$ cat config.mk
export PLATFORM = asap7
export DESIGN_NAME = request_decoder_flat
export DESIGN_NICKNAME = d
export VERILOG_FILES = /design/src/rtl/request_decoder_pkg.sv /design/src/rtl/request_decoder_if.sv /design/src/rtl/request_timer.sv /design/src/rtl/request_decoder.sv /design/src/flat_wrapper.sv
export SDC_FILE = /design/constraint.sdc
export NUM_CORES = 1
export LEC_CHECK = 0
export BUFFER_PORTS_ARGS = -buffer_cell BUFx2_ASAP7_75t_R
export CAP_MARGIN = 20
export CORE_MARGIN = 1.5
export CORE_UTILIZATION = 53
export CORNER = TC
export CTS_CLUSTER_SIZE = 20
export DETAILED_ROUTE_END_ITERATION = 10
export PLACE_DENSITY = 0.77
export SYNTH_ARGS = -nofsm -noshare
export SYNTH_HDL_FRONTEND = slang
export SYNTH_HIERARCHICAL = 1
export SYNTH_MINIMUM_KEEP_SIZE = 0
export SYNTH_SLANG_ARGS = --single-unit
$ cat constraint.sdc
# times in ps, capacitances in fF
create_clock -name clock -period 280 [get_ports clock]
set_input_delay 14 -clock clock [delete_from_list [all_inputs] [get_ports clock]]
set_output_delay 14 -clock clock [all_outputs]
set_load 1 [all_outputs]
$ cat src/rtl/request_decoder_pkg.sv
// Shared definitions for the request decoder: FSM state encoding and
// default decode parameters.
package request_decoder_pkg;

    typedef enum logic [1:0] {
        WAIT_REQUEST = 2'd0,
        WAIT_ADDRESS = 2'd1,
        DECODE       = 2'd2
    } state_t;

    localparam int         DEFAULT_NUM_DEVICES  = 32;
    localparam logic [7:0] DEFAULT_BASE_ADDRESS = 8'h20;

endpackage

$ cat src/rtl/request_decoder_if.sv
// Byte-stream input and decoded-command outputs of the request decoder.
// The master side is the UART/consumer side; the slave side is the decoder.
interface request_decoder_if #(
    parameter int DATA_WIDTH  = 8,
    parameter int NUM_DEVICES = 32
);
    logic                   has_request;
    logic [DATA_WIDTH-1:0]  received_data;
    logic [DATA_WIDTH-1:0]  request;
    logic [DATA_WIDTH-1:0]  address;
    logic [NUM_DEVICES-1:0] device_selector;
    logic                   command_valid;
    logic                   address_error;
    logic                   timeout;
    logic                   busy;

    modport master (
        output has_request, received_data,
        input  request, address, device_selector, command_valid,
               address_error, timeout, busy
    );

    modport slave (
        input  has_request, received_data,
        output request, address, device_selector, command_valid,
               address_error, timeout, busy
    );
endinterface

$ cat src/rtl/request_timer.sv
// Saturating inter-byte timer: counts enabled cycles since the last clear and
// flags expiry once TIMEOUT_CYCLES enabled cycles have elapsed.
module request_timer #(
    parameter int TIMEOUT_CYCLES = 50_000_000
) (
    input  logic clock,
    input  logic reset,
    input  logic clear,
    input  logic enable,
    output logic expired
);
    localparam int            COUNT_WIDTH = $clog2(TIMEOUT_CYCLES + 1);
    localparam logic [COUNT_WIDTH-1:0] LIMIT = COUNT_WIDTH'(TIMEOUT_CYCLES);

    logic [COUNT_WIDTH-1:0] count;

    always_ff @(posedge clock) begin
        if (reset || clear) begin
            count <= '0;
        end else if (enable && (count != LIMIT)) begin
            count <= count + COUNT_WIDTH'(1);
        end
    end

    assign expired = enable && (count == LIMIT);
endmodule

$ cat src/rtl/request_decoder.sv
// Two-byte request decoder: latches request code and device address, then
// decodes the address into a one-hot device selector. Define
// REQUEST_TIMEOUT_EN to add the inter-byte timeout that resynchronises.
module request_decoder
    import request_decoder_pkg::*;
#(
    parameter int                    DATA_WIDTH     = 8,
    parameter int                    NUM_DEVICES    = DEFAULT_NUM_DEVICES,
    parameter logic [DATA_WIDTH-1:0] BASE_ADDRESS   = DATA_WIDTH'(DEFAULT_BASE_ADDRESS),
    parameter int                    TIMEOUT_CYCLES = 50_000_000
) (
    input logic              clock,
    input logic              reset,
    request_decoder_if.slave bus
);
    localparam logic [DATA_WIDTH:0] DEVICE_LIMIT = (DATA_WIDTH + 1)'(NUM_DEVICES);

    if (NUM_DEVICES < 1 || NUM_DEVICES > (1 << DATA_WIDTH) || TIMEOUT_CYCLES < 1) begin : g_bad_params
        $error("request_decoder: illegal parameter combination");
    end

    state_t state, state_next;
    logic   load_request, load_address, decode, clear_selection, abort;
    logic   expired;

    logic [DATA_WIDTH:0]    offset;
    logic                   in_range;
    logic [NUM_DEVICES-1:0] one_hot;

    // One bit wider than the address so an address below the base goes negative.
    assign offset   = {1'b0, bus.address} - {1'b0, BASE_ADDRESS};
    assign in_range = !offset[DATA_WIDTH] && (offset < DEVICE_LIMIT);
    assign one_hot  = NUM_DEVICES'(1) << offset[DATA_WIDTH-1:0];

    always_ff @(posedge clock) begin
        if (reset) begin
            state <= WAIT_REQUEST;
        end else begin
            state <= state_next;
        end
    end

    always_comb begin
        // NOTE: every signal driven here gets a default first, so no path can
        // leave one unassigned and infer a latch.
        state_next      = state;
        load_request    = 1'b0;
        load_address    = 1'b0;
        decode          = 1'b0;
        clear_selection = 1'b0;
        abort           = 1'b0;
        unique case (state)
            WAIT_REQUEST: begin
                if (bus.has_request) begin
                    load_request    = 1'b1;
                    clear_selection = 1'b1;
                    state_next      = WAIT_ADDRESS;
                end
            end
            WAIT_ADDRESS: begin
                // An address byte in the expiry cycle takes priority over the abort.
                if (bus.has_request) begin
                    load_address = 1'b1;
                    state_next   = DECODE;
                end else if (expired) begin
                    abort      = 1'b1;
                    state_next = WAIT_REQUEST;
                end
            end
            DECODE: begin
                decode     = 1'b1;
                state_next = WAIT_REQUEST;
                if (bus.has_request) begin
                    load_request = 1'b1;
                    state_next   = WAIT_ADDRESS;
                end
            end
            default: state_next = WAIT_REQUEST;
        endcase
    end

    always_ff @(posedge clock) begin
        // NOTE: non-blocking assignments so every register updates from the
        // values present before the clock edge.
        if (reset) begin
            bus.request         <= '0;
            bus.address         <= '0;
            bus.device_selector <= '0;
            bus.command_valid   <= 1'b0;
            bus.address_error   <= 1'b0;
        end else begin
            bus.command_valid <= decode;
            if (load_request) begin
                bus.request <= bus.received_data;
            end
            if (load_address) begin
                bus.address <= bus.received_data;
            end
            if (clear_selection || abort) begin
                bus.device_selector <= '0;
            end
            if (clear_selection) begin
                bus.address_error <= 1'b0;
            end
            if (decode) begin
                bus.device_selector <= in_range ? one_hot : '0;
                bus.address_error   <= !in_range;
            end
        end
    end

    assign bus.busy = (state != WAIT_REQUEST);

`ifdef REQUEST_TIMEOUT_EN
    request_timer #(
        .TIMEOUT_CYCLES(TIMEOUT_CYCLES)
    ) u_timer (
        .clock  (clock),
        .reset  (reset),
        .clear  (load_request),
        .enable (state == WAIT_ADDRESS),
        .expired(expired)
    );

    always_ff @(posedge clock) begin
        if (reset) begin
            bus.timeout <= 1'b0;
        end else begin
            bus.timeout <= abort;
        end
    end
`else
    assign expired     = 1'b0;
    assign bus.timeout = 1'b0;
`endif
endmodule

$ cat src/flat_wrapper.sv
// flat-port wrapper written by rule: the top's interface ports become plain ports
module request_decoder_flat import request_decoder_pkg::*;
#(
    parameter int                    DATA_WIDTH     = 8,
    parameter int                    NUM_DEVICES    = DEFAULT_NUM_DEVICES,
    parameter logic [DATA_WIDTH-1:0] BASE_ADDRESS   = DATA_WIDTH'(DEFAULT_BASE_ADDRESS),
    parameter int                    TIMEOUT_CYCLES = 50_000_000
)
  (clock, reset, bus_has_request, bus_received_data, bus_request, bus_address, bus_device_selector, bus_command_valid, bus_address_error, bus_timeout, bus_busy);
  request_decoder_if #(.DATA_WIDTH(DATA_WIDTH), .NUM_DEVICES(NUM_DEVICES)) bus_i ();
  input logic clock;
  input logic reset;
  input wire logic [$bits(bus_i.has_request)-1:0] bus_has_request;
  input wire logic [$bits(bus_i.received_data)-1:0] bus_received_data;
  output wire logic [$bits(bus_i.request)-1:0] bus_request;
  output wire logic [$bits(bus_i.address)-1:0] bus_address;
  output wire logic [$bits(bus_i.device_selector)-1:0] bus_device_selector;
  output wire logic [$bits(bus_i.command_valid)-1:0] bus_command_valid;
  output wire logic [$bits(bus_i.address_error)-1:0] bus_address_error;
  output wire logic [$bits(bus_i.timeout)-1:0] bus_timeout;
  output wire logic [$bits(bus_i.busy)-1:0] bus_busy;
  assign bus_i.has_request = bus_has_request;
  assign bus_i.received_data = bus_received_data;
  assign bus_request = bus_i.request;
  assign bus_address = bus_i.address;
  assign bus_device_selector = bus_i.device_selector;
  assign bus_command_valid = bus_i.command_valid;
  assign bus_address_error = bus_i.address_error;
  assign bus_timeout = bus_i.timeout;
  assign bus_busy = bus_i.busy;
  request_decoder #(.DATA_WIDTH(DATA_WIDTH), .NUM_DEVICES(NUM_DEVICES), .BASE_ADDRESS(BASE_ADDRESS), .TIMEOUT_CYCLES(TIMEOUT_CYCLES)) u_core (.clock(clock), .reset(reset), .bus(bus_i));
endmodule
==> results of run 1 <==
[worst max path at each step]
stage	from	endpoint	slack (ps)	cells after the start
final	u_core/state[0]	u_core/bus.address[6]	36	4
after CTS	u_core/state[0]	u_core/bus.address[1]	37	4
after global placement	u_core/state[0]	u_core/bus.address[5]	46	4
after detailed placement	u_core/state[0]	u_core/bus.address[7]	39	4
after global routing	u_core/state[1]	u_core/bus.address[1]	26	4
after floorplan	u_core/state[0]	u_core/bus.device_selector[25]	57	5
[metrics by stage]
step	utilization [%]	total power [mW]	instance area, um2	instances
after global placement	63.7	0.281	34.6	317
after CTS	67.1	0.373	36.5	342
after detailed placement	63.7	0.282	34.6	317
after global routing	67.9	0.383	36.9	348
after floorplan	-	0.272	29.8	213
final	67.9	0.374	36.9	348
[power breakdown]
group	internal [mW]	switching [mW]	total [mW]	leakage, nW
sequential	0.225	0.00534	0.230	11.5
clock	0.0318	0.0654	0.0971	0.614
combinational	0.0219	0.0250	0.0469	19.2
[critical path, stage by stage, from the launching register on]
cell and delay [ps]:
DFFHQNx1 65, BUFx3 29, OR3x1 78, NAND2x1 26
OA211x2 30
[synth_stat cells]
master,instances
AND3x1,1
AO21x1,1
AO22x1,1
AOI21x1,1
BUFx2,4
BUFx3,4
BUFx6f,7
DFFHQNx1,52
INVx1,52
INVx2,2
NAND2x1,21
NAND2x2,1
NOR2x1,1
OA211x2,17
OAI22x1,32
OR3x1,8
OR4x1,7
TIELOx1,1
[area by class of cell]
type	instances	area, um2	share of cell area [%]
Sequential cell	52	15.2	41.1
Timing Repair Buffer	88	6.53	17.7
Inverter	54	2.39	6.48
Tie cell	1	0.0437	0.119
Clock buffer	8	0.627	1.70
Tap cell	54	1.57	4.27
Multi-Input combinational cell	91	10.6	28.6
[logic make-up (layout without fill, tap and decap cells)]
kind of cell           after synthesis  in the layout  share of synthesized area, %
AO/OA/AOI/OAI                       52             52                          23.4
buffers and inverters               69            150                          13.6
flip-flops                          52             52                          50.9
other                                1              1                         0.147
AND/OR/NAND/NOR                     39             39                          12.0
[registers in the layout (all words and copies together) (netlist names)]
register,count
u_core/bus.command_valid,1
u_core/bus.device_selector,32
u_core/state,2
u_core/bus.request,8
u_core/bus.address,8
u_core/bus.address_error,1
[layer usage]
layer,vias up,track usage [%],share of wire [%]
M4,31,3.50,9.8
M3,116,11.5,45
M5,0,1.70,4.0
M1,852,-,-
M7,-,0,0
M2,1041,12.8,41
M6,0,0,0
==> results.yml, run 1 <==
detailed_routing:
  dr.pass1.iters: 3
  drt_drc_violations_left: 0
  wl_per_cell_um: 1.58
  drt-initial-drc-count: 13
  wl_m4_um: 54
  viasPerCell: 5.86
  ant_nets: 0
  wl_m2_um: 226
  wl_m3_um: 247
  via_count: 2040
  routed_wl_um: 550
cts:
  clkSinkCount: 52
  clk_latency_ps: 56
  h-tree-depth: 2
  cts_resized: 0
  postCtsSetupBuffers: 0
  cts_hold_buffers: 17
  cts_buffers: 5
  cts-root-buf: "BUFx2"
  clk_pin_slew_ps: 43
  cts_tree: "done"
  clockBufferDepth: 2
hold_path:
  hp-start: "reset"
  min_path_type: "primary input to flop"
  worstHoldEndpoint: "u_core/state[1]"
  worstHoldPathCells: 4
synth:
  syn-num-nets: 224
  ys_types: 18
  ys_seq_area_share_pct: 50.9
  synthesis.instances: 213
  synth_area_um2: 29.8
  synthTopCellsByArea: "DFFHQNx1, OAI22x1, INVx1, OA211x2, NAND2x1"
  synth_top_area_share_pct: 50.9
  yosys_warnings: 33
  syn_avg_cell_area_um2: 0.140
  yosys.area.top_type: "DFFHQNx1"
  ys_ff_latch: 52
power:
  irDropWorstVdd_mv: 2.65
  p_leak_nw: 31.3
  powerDensity_mw_per_mm2: 10100
layout:
  area_growth_pct: 23.7
  final_common_cell: "BUFx2"
  drive_above_1_share_pct: 39.5
  final_nets: 304
  nFillCells: 321
  mostFrequentLayoutCells: "BUFx2, INVx1, DFFHQNx1"
  antenna_cells: 0
sta:
  setup_viol: 0
  whs_ps: 10.4
  hold_viol_final: 0
  max_slew.worst_pin.slew_ps: 140
  final.min_clock_period_ps: 244
  timing.final.crit_share_pct: 87.3
  relSlewSlack_pct: 56.1
  rsz0062_at_grt: "no"
  max_freq_ghz: 4.09
  fin_ws_ps: 35.6
  drv_slew: 0
  worst_clock_skew_ps: 4.70
  setup_tns_ps: 0
worst_setup_path:
  r2r_setup_slack_ps: 36
  timing.rr.start: "u_core/state[0]"
  required_ps: 323
  cp-start-kind: "flop"
  worstRegToRegCells: 4
  rr_endpoint: "u_core/bus.address[6]"
  crit_path_end_kind: "flop"
  arrival_ps: 288
  criticalPathCategory: "flop to flop"
  cp_max_fo: 17
placement:
  dp_slack_ps: 39.3
  portBuffers: 61
  finalWeightedCongestion: 0.502
  place_hpwl_um: 410
floorplanning:
  die_w_um: 10.5
  start_util_pct: 54.9
  fp-row-count: 27
  boundaryPins: 63
  dieArea_um2: 110
  die_y_um: 10.5
  core_area_um2: 54.3
flow_run:
  cap_violations: 0
global_routing:
  grt-ovfl-total: 0
  grt_pass1_vias: 1899
  grt_pass1_wl_um: 870
  grt_usage_pct: 6.03
  grt_max_degree: 33
status:
  status: "completed"
Note: power is estimated with default switching activity, not from simulation.
==> inputs of run 2 (changes only) <==
--- a/config.mk
+++ b/config.mk
@@ -5,14 +5,15 @@
 export SDC_FILE = /design/constraint.sdc
 export NUM_CORES = 1
 export LEC_CHECK = 0
+export ABC_AREA = 1
 export BUFFER_PORTS_ARGS = -buffer_cell BUFx2_ASAP7_75t_R
 export CAP_MARGIN = 20
 export CORE_MARGIN = 1.5
-export CORE_UTILIZATION = 53
+export CORE_UTILIZATION = 50
 export CORNER = TC
 export CTS_CLUSTER_SIZE = 20
 export DETAILED_ROUTE_END_ITERATION = 10
-export PLACE_DENSITY = 0.77
+export PLACE_DENSITY = 0.74
 export SYNTH_ARGS = -nofsm -noshare
 export SYNTH_HDL_FRONTEND = slang
 export SYNTH_HIERARCHICAL = 1
==> constraint.sdc (replaced) <==
# times in ps, capacitances in fF
create_clock -name clock -period 200 [get_ports clock]
set_input_delay 60 -clock clock [delete_from_list [all_inputs] [get_ports clock]]
set_output_delay 60 -clock clock [all_outputs]
set_load 1 [all_outputs]
==> run 2 against run 1 <==
Effect of this change: largest cell class is now multi-input gates; utilization is 5.5 points higher; the run now ends with negative setup slack unresolved; total power rose by 67%; hold slack better by 16 ps; critical path type is now flop to output port; register-to-register slack worse by 72 ps; critical endpoint is now bus_busy.
==> results.yml, run 2 <==
sta:
  max_slew.worst_pin.slew_ps: 85.5
  setup_tns_ps: -1756
  relSlewSlack_pct: 73.3
  fin_ws_ps: -40.3
  hold_viol_final: 0
  rsz0062_at_grt: "yes"
  worst_clock_skew_ps: 6.99
  max_freq_ghz: 4.16
  final.min_clock_period_ps: 240
  drv_slew: 0
  timing.final.crit_share_pct: 120
  setup_viol: 92
placement:
  place_hpwl_um: 533
  dpl.cell_count: 417
  finalWeightedCongestion: 0.526
  portBuffers: 61
  placed_cell_area_um2: 45.8
floorplanning:
  die_y_um: 11.8
  core_area_um2: 76.0
  dieArea_um2: 140
  boundaryPins: 63
  fp-row-count: 32
  die_w_um: 11.8
  start_util_pct: 51.4
worst_setup_path:
  timing.rr.start: "u_core/bus.address[5]"
  crit_path_end_kind: "output port"
  criticalPathCategory: "flop to output port"
  worstRegToRegCells: 5
  r2r_setup_slack_ps: -37
  cp-start-kind: "flop"
  rr_endpoint: "u_core/bus.device_selector[27]"
  cp_max_fo: 3
  arrival_ps: 180
  required_ps: 140
layout:
  nFillCells: 358
  area_growth_pct: 42.8
  largest_reg_flops: 32
  antenna_cells: 0
  reg_top3: "u_core/bus.device_selector (32), u_core/bus.address (8), u_core/bus.request (8)"
  final_nets: 443
  instances_no_fill: 497
  mostFrequentLayoutCells: "BUFx3, DFFHQNx1, INVx1"
  post-route-util_pct: 73.4
  drive_above_1_share_pct: 53.1
  regMostFlops: "u_core/bus.device_selector"
  final_common_cell: "BUFx3"
  stdcell_area_um2: 55.9
cts:
  h-tree-depth: 2
  cts_tree: "done"
  clockBufferDepth: 2
  clkSinkCount: 52
  cts_hold_buffers: 0
  cts-root-buf: "BUFx2"
  cts_buffers: 5
  clk_pin_slew_ps: 47
  clk_latency_ps: 59
synth:
  ys_ff_latch: 52
  syn_avg_cell_area_um2: 0.135
  synthTopCellsByArea: "DFFHQNx1, NAND3x1, NAND2x1, AOI21x1, INVx1"
  synth_area_um2: 39.1
  syn-num-nets: 301
  synth_ff_type: "DFFHQNx1"
  yosysMostFrequentCell: "INVx1"
  ys_types: 25
  synthesis.instances: 290
  ys_async_sr_fraction_pct: 0
  yosys_warnings: 33
  yosys.area.top_type: "DFFHQNx1"
  synthTopCellsByCount: "INVx1, DFFHQNx1, NAND2x1"
  ys_seq_area_share_pct: 38.8
  synth_top_area_share_pct: 38.8
hold_path:
  worstHoldEndpoint: "u_core/bus.request[4]"
  worstHoldPathCells: 2
  hp-start: "bus_received_data[4]"
  min_path_type: "primary input to flop"
power:
  power_mw: 0.623
  p_leak_nw: 61.7
  irDropWorstVdd_mv: 3.86
  powerDensity_mw_per_mm2: 11200
status:
  failed_checks: "negative setup slack"
  status: "finished, violations left"
global_routing:
  grt_max_degree: 34
  grt_pass1_wl_um: 1280
  grt-ovfl-total: 0
  grt_usage_pct: 7.13
  grt_pass1_vias: 2653
detailed_routing:
  via_count: 2890
  viasPerCell: 5.81
  drt-initial-drc-count: 76
  ant_nets: 0
  drt_drc_violations_left: 0
  routed_wl_um: 839
  wl_per_cell_um: 1.69
  dr.pass1.iters: 2
flow_run:
  cap_violations: 0
run 2: cell types whose count changed after synthesis, sizes merged, moves of 2 or more:
cell   delta
NAND3    +34
AND2      +2
OAI22    -32
AND3      +4
INV       +8
OR4       -7
BUF       +7
OR3       -7
NOR3      +8
AOI21    +32
NAND2    +28
run 2: worst max path at each step:
| stage | start | endpoint |
|---|---|---|
| floorplan | u_core/bus.address[7] | u_core/bus.device_selector[22] |
| global placement | u_core/bus.address[5] | u_core/bus.device_selector[27] |
| detailed placement | u_core/bus.address[5] | u_core/bus.device_selector[27] |
| CTS | u_core/state[0] | bus_busy |
| global route | u_core/state[0] | bus_busy |
| finish | u_core/state[0] | bus_busy |
run 2: power breakdown:
part / switching, mW / leakage, nW / internal (mW)
Clock: 0.0984 / 1.26 / 0.0889
Combinational: 0.0642 / 48.8 / 0.0518
Sequential: 0.00538 / 11.6 / 0.314
Total: 0.168 / 61.7 / 0.455
run 2: layout make-up:
class / instances / area [um2] / share of cell area (%)
well taps: 64 / 1.87 / 3.34
inverters: 62 / 3.05 / 5.46
multi-input cells: 153 / 20.2 / 36.2
clock buffers: 8 / 0.991 / 1.77
repair buffers: 157 / 14.5 / 26.0
tie cells: 1 / 0.0437 / 0.0783
flip-flops and latches: 52 / 15.2 / 27.2
run 2: logic make-up after synthesis:
family	Yosys count	share of synthesized area (%)
flops	52	38.8
other cells	1	0.112
buf+inv	84	14.0
xor+xnor	1	0.410
compound gates	51	15.2
simple gates	101	31.5
run 2: timing repair:
item	4_1_cts	5_1_grt
hold endpoints to repair	0	0
setup endpoints to repair	83	99
resized for setup	89	6
setup buffers	46	22
pin swaps	8	17
gates cloned	2	2
run 2: critical path, stage by stage (launching register included):
cell      delay (ps)
DFFHQNx2          71
BUFx6f            24
NAND2x2            9
BUFx3             17
run 2: layer usage:
layer | vias to the layer above | GRT usage (%) | routed length (um)
M1 | 1175 | - | -
M2 | 1518 | 15.1 | 304
M3 | 159 | 14.8 | 423
M4 | 38 | 2.81 | 80
M5 | 0 | 1.82 | 29
M6 | 0 | 0 | 0
M7 | - | 0 | 0
run 2: through the flow:
stage	setup slack, ps	hold slack, ps
2_1_floorplan	-23.4	67.1
3_3_place_gp	-26.2	68.6
3_5_place_dp	-28.5	68.7
4_1_cts	-42.5	25.6
5_1_grt	-48.0	22.5
6_report	-40.3	26.8
==> inputs of run 3 (changes only) <==
==> constraint.sdc (replaced) <==
# times in ps, capacitances in fF
create_clock -name clock -period 200 [get_ports clock]
set_input_delay 10 -clock clock [delete_from_list [all_inputs] [get_ports clock]]
set_output_delay 10 -clock clock [all_outputs]
set_load 1 [all_outputs]
==> run 3 against run 2 <==
Effect of this change: the run still ends with negative setup slack unresolved; via count shrank 9.0%; sequential cell count is the same; non-clock buffer count shrank 42; final cell count shrank 8.5%; clock skew shrank 1.3 ps; register-to-register slack gained 7 ps.
==> results.yml, run 3 (same netlist as run 2, synthesis figures left out) <==
cts:
  clk_latency_ps: 58
  cts_buffers: 5
  clockBufferDepth: 2
  cts-root-buf: "BUFx2"
  cts_tree: "done"
  clkSinkCount: 52
  h-tree-depth: 2
  clk_pin_slew_ps: 48
placement:
  place_hpwl_um: 532
  dp_slack_ps: -27.7
  portBuffers: 61
  finalWeightedCongestion: 0.531
  placed_cell_area_um2: 45.6
sta:
  timing.final.crit_share_pct: 115
  setup_tns_ps: -870
  rsz0062_at_grt: "yes"
  setup_viol: 34
  final.min_clock_period_ps: 230
  drv_slew: 0
  fin_ws_ps: -29.9
  max_slew.worst_pin.slew_ps: 107
  max_freq_ghz: 4.35
  whs_ps: 8.08
  hold_viol_final: 0
  worst_clock_skew_ps: 5.67
  relSlewSlack_pct: 66.7
layout:
  final_common_cell: "BUFx2"
  largest_reg_flops: 32
  antenna_cells: 0
  final_nets: 401
  nFillCells: 357
  post-route-util_pct: 68.3
  regMostFlops: "u_core/bus.device_selector"
  drive_above_1_share_pct: 45.0
  reg_top3: "u_core/bus.device_selector (32), u_core/bus.address (8), u_core/bus.request (8)"
  mostFrequentLayoutCells: "BUFx2, INVx1, DFFHQNx1"
  area_growth_pct: 32.7
  stdcell_area_um2: 51.9
detailed_routing:
  viasPerCell: 5.78
  drt_drc_violations_left: 0
  wl_per_cell_um: 1.69
  dr.pass1.iters: 4
  via_count: 2631
  drt-initial-drc-count: 38
  ant_nets: 0
  routed_wl_um: 769
floorplanning:
  die_y_um: 11.8
  dieArea_um2: 140
  die_w_um: 11.8
  start_util_pct: 51.4
  fp-row-count: 32
  boundaryPins: 63
  core_area_um2: 76.0
worst_setup_path:
  crit_chain: "XOR2x2 > NAND3x2 > BUFx6f > NOR3x2 > NAND3x1 > AOI21x1"
  critical_path.startpoint: "u_core/bus.address[6]"
  timing.rr.start: "u_core/bus.address[6]"
  required_ps: 242
  cp.depth: 6
  worstRegToRegCells: 6
  worstPathBufferInverterCount: 1
  cp-start-kind: "flop"
  arrival_ps: 272
  cp_slowest_stage_delay_ps: 70
  r2r_setup_slack_ps: -30
  crit_path_end_kind: "flop"
  criticalPathCategory: "flop to flop"
  crit_slowest_cell: "DFFHQNx1"
  critPathCapture: "u_core/bus.device_selector[20]"
  critPathTopFamily: "flip-flops"
  rr_endpoint: "u_core/bus.device_selector[20]"
  cp_max_fo: 4
power:
  powerDensity_mw_per_mm2: 12000
  clkPwrFrac_pct: 30.3
  power_frac_comb_pct: 18.1
  irDropWorstVdd_mv: 4.74
  pwr-share-seq_pct: 51.6
  switchingPower_mw: 0.169
  p_leak_nw: 50.5
  p_sw_share_pct: 27.1
  p_int_mw: 0.453
hold_path:
  min_path_type: "primary input to flop"
  hp-start: "reset"
global_routing:
  grt-ovfl-total: 0
  grt_max_degree: 34
  grt_pass1_vias: 2591
  grt_pass1_wl_um: 1220
  grt_usage_pct: 6.79
flow_run:
  cap_violations: 0
status:
  failed_checks: "negative setup slack"
  status: "finished, violations left"
[run 3: timing repair]
action | in CTS | in global routing
setup endpoints to repair | 34 | 45
hold endpoints to repair | 49 | 0
resized for setup | 32 | 13
pin swaps | 12 | 15
cloned | 2 | 1
setup buffers | 8 | 4
hold buffers | 20 | 0
[run 3: worst min path at each step]
stage / to / slack (ps) / depth (start not counted)
floorplan: u_core/state[0] / 17 / 2
global placement: u_core/state[0] / 41 / 3
detailed placement: u_core/state[0] / 41 / 3
CTS: u_core/bus.device_selector[11] / 10 / 4
global route: u_core/bus.device_selector[11] / 8 / 4
finish: u_core/bus.device_selector[11] / 8 / 4
[run 3: worst register-to-register path: cells and delay by family, from the launching register on]
kind	cells	stage delay, ps
simple gates	3	57
flops	1	70
compound gates	1	14
xor+xnor	1	50
buf+inv	1	23
[run 3: per-stage QoR]
stage,power (mW),std cells
finish,0.622,455
global placement,0.421,414
CTS,0.617,452
detailed placement,0.422,414
floorplan,0.405,290
global route,0.636,455
[run 3: power by group through the flow]
stage / Clock, mW / Combinational [mW] / Sequential [mW]
after CTS: 0.188 / 0.108 / 0.321
after floorplan: 0 / 0.0696 / 0.335
after global placement: 0 / 0.0865 / 0.335
after detailed placement: 0 / 0.0870 / 0.335
after global routing: 0.197 / 0.117 / 0.321
final: 0.189 / 0.113 / 0.321
[run 3: final cells by class]
class                   instances  area [um2]  share of cell area (%)
clock buffers                   8       0.991                    1.91
inverters                      62        2.90                    5.59
multi-input cells             153        20.4                    39.3
flip-flops and latches         52        15.2                    29.3
well taps                      64        1.87                    3.59
tie cells                       1      0.0437                  0.0842
repair buffers                115        10.5                    20.2
[run 3: per-layer routing]
layer	vias up	wire length, um	part of all wire, %	global-route usage, %
M6	0	0	0	0
M7	-	0	0	0
M5	0	26	3.4	1.49
M1	1090	-	-	-
M4	32	68	8.8	2.63
M3	133	386	50	14.2
M2	1376	288	37	14.6
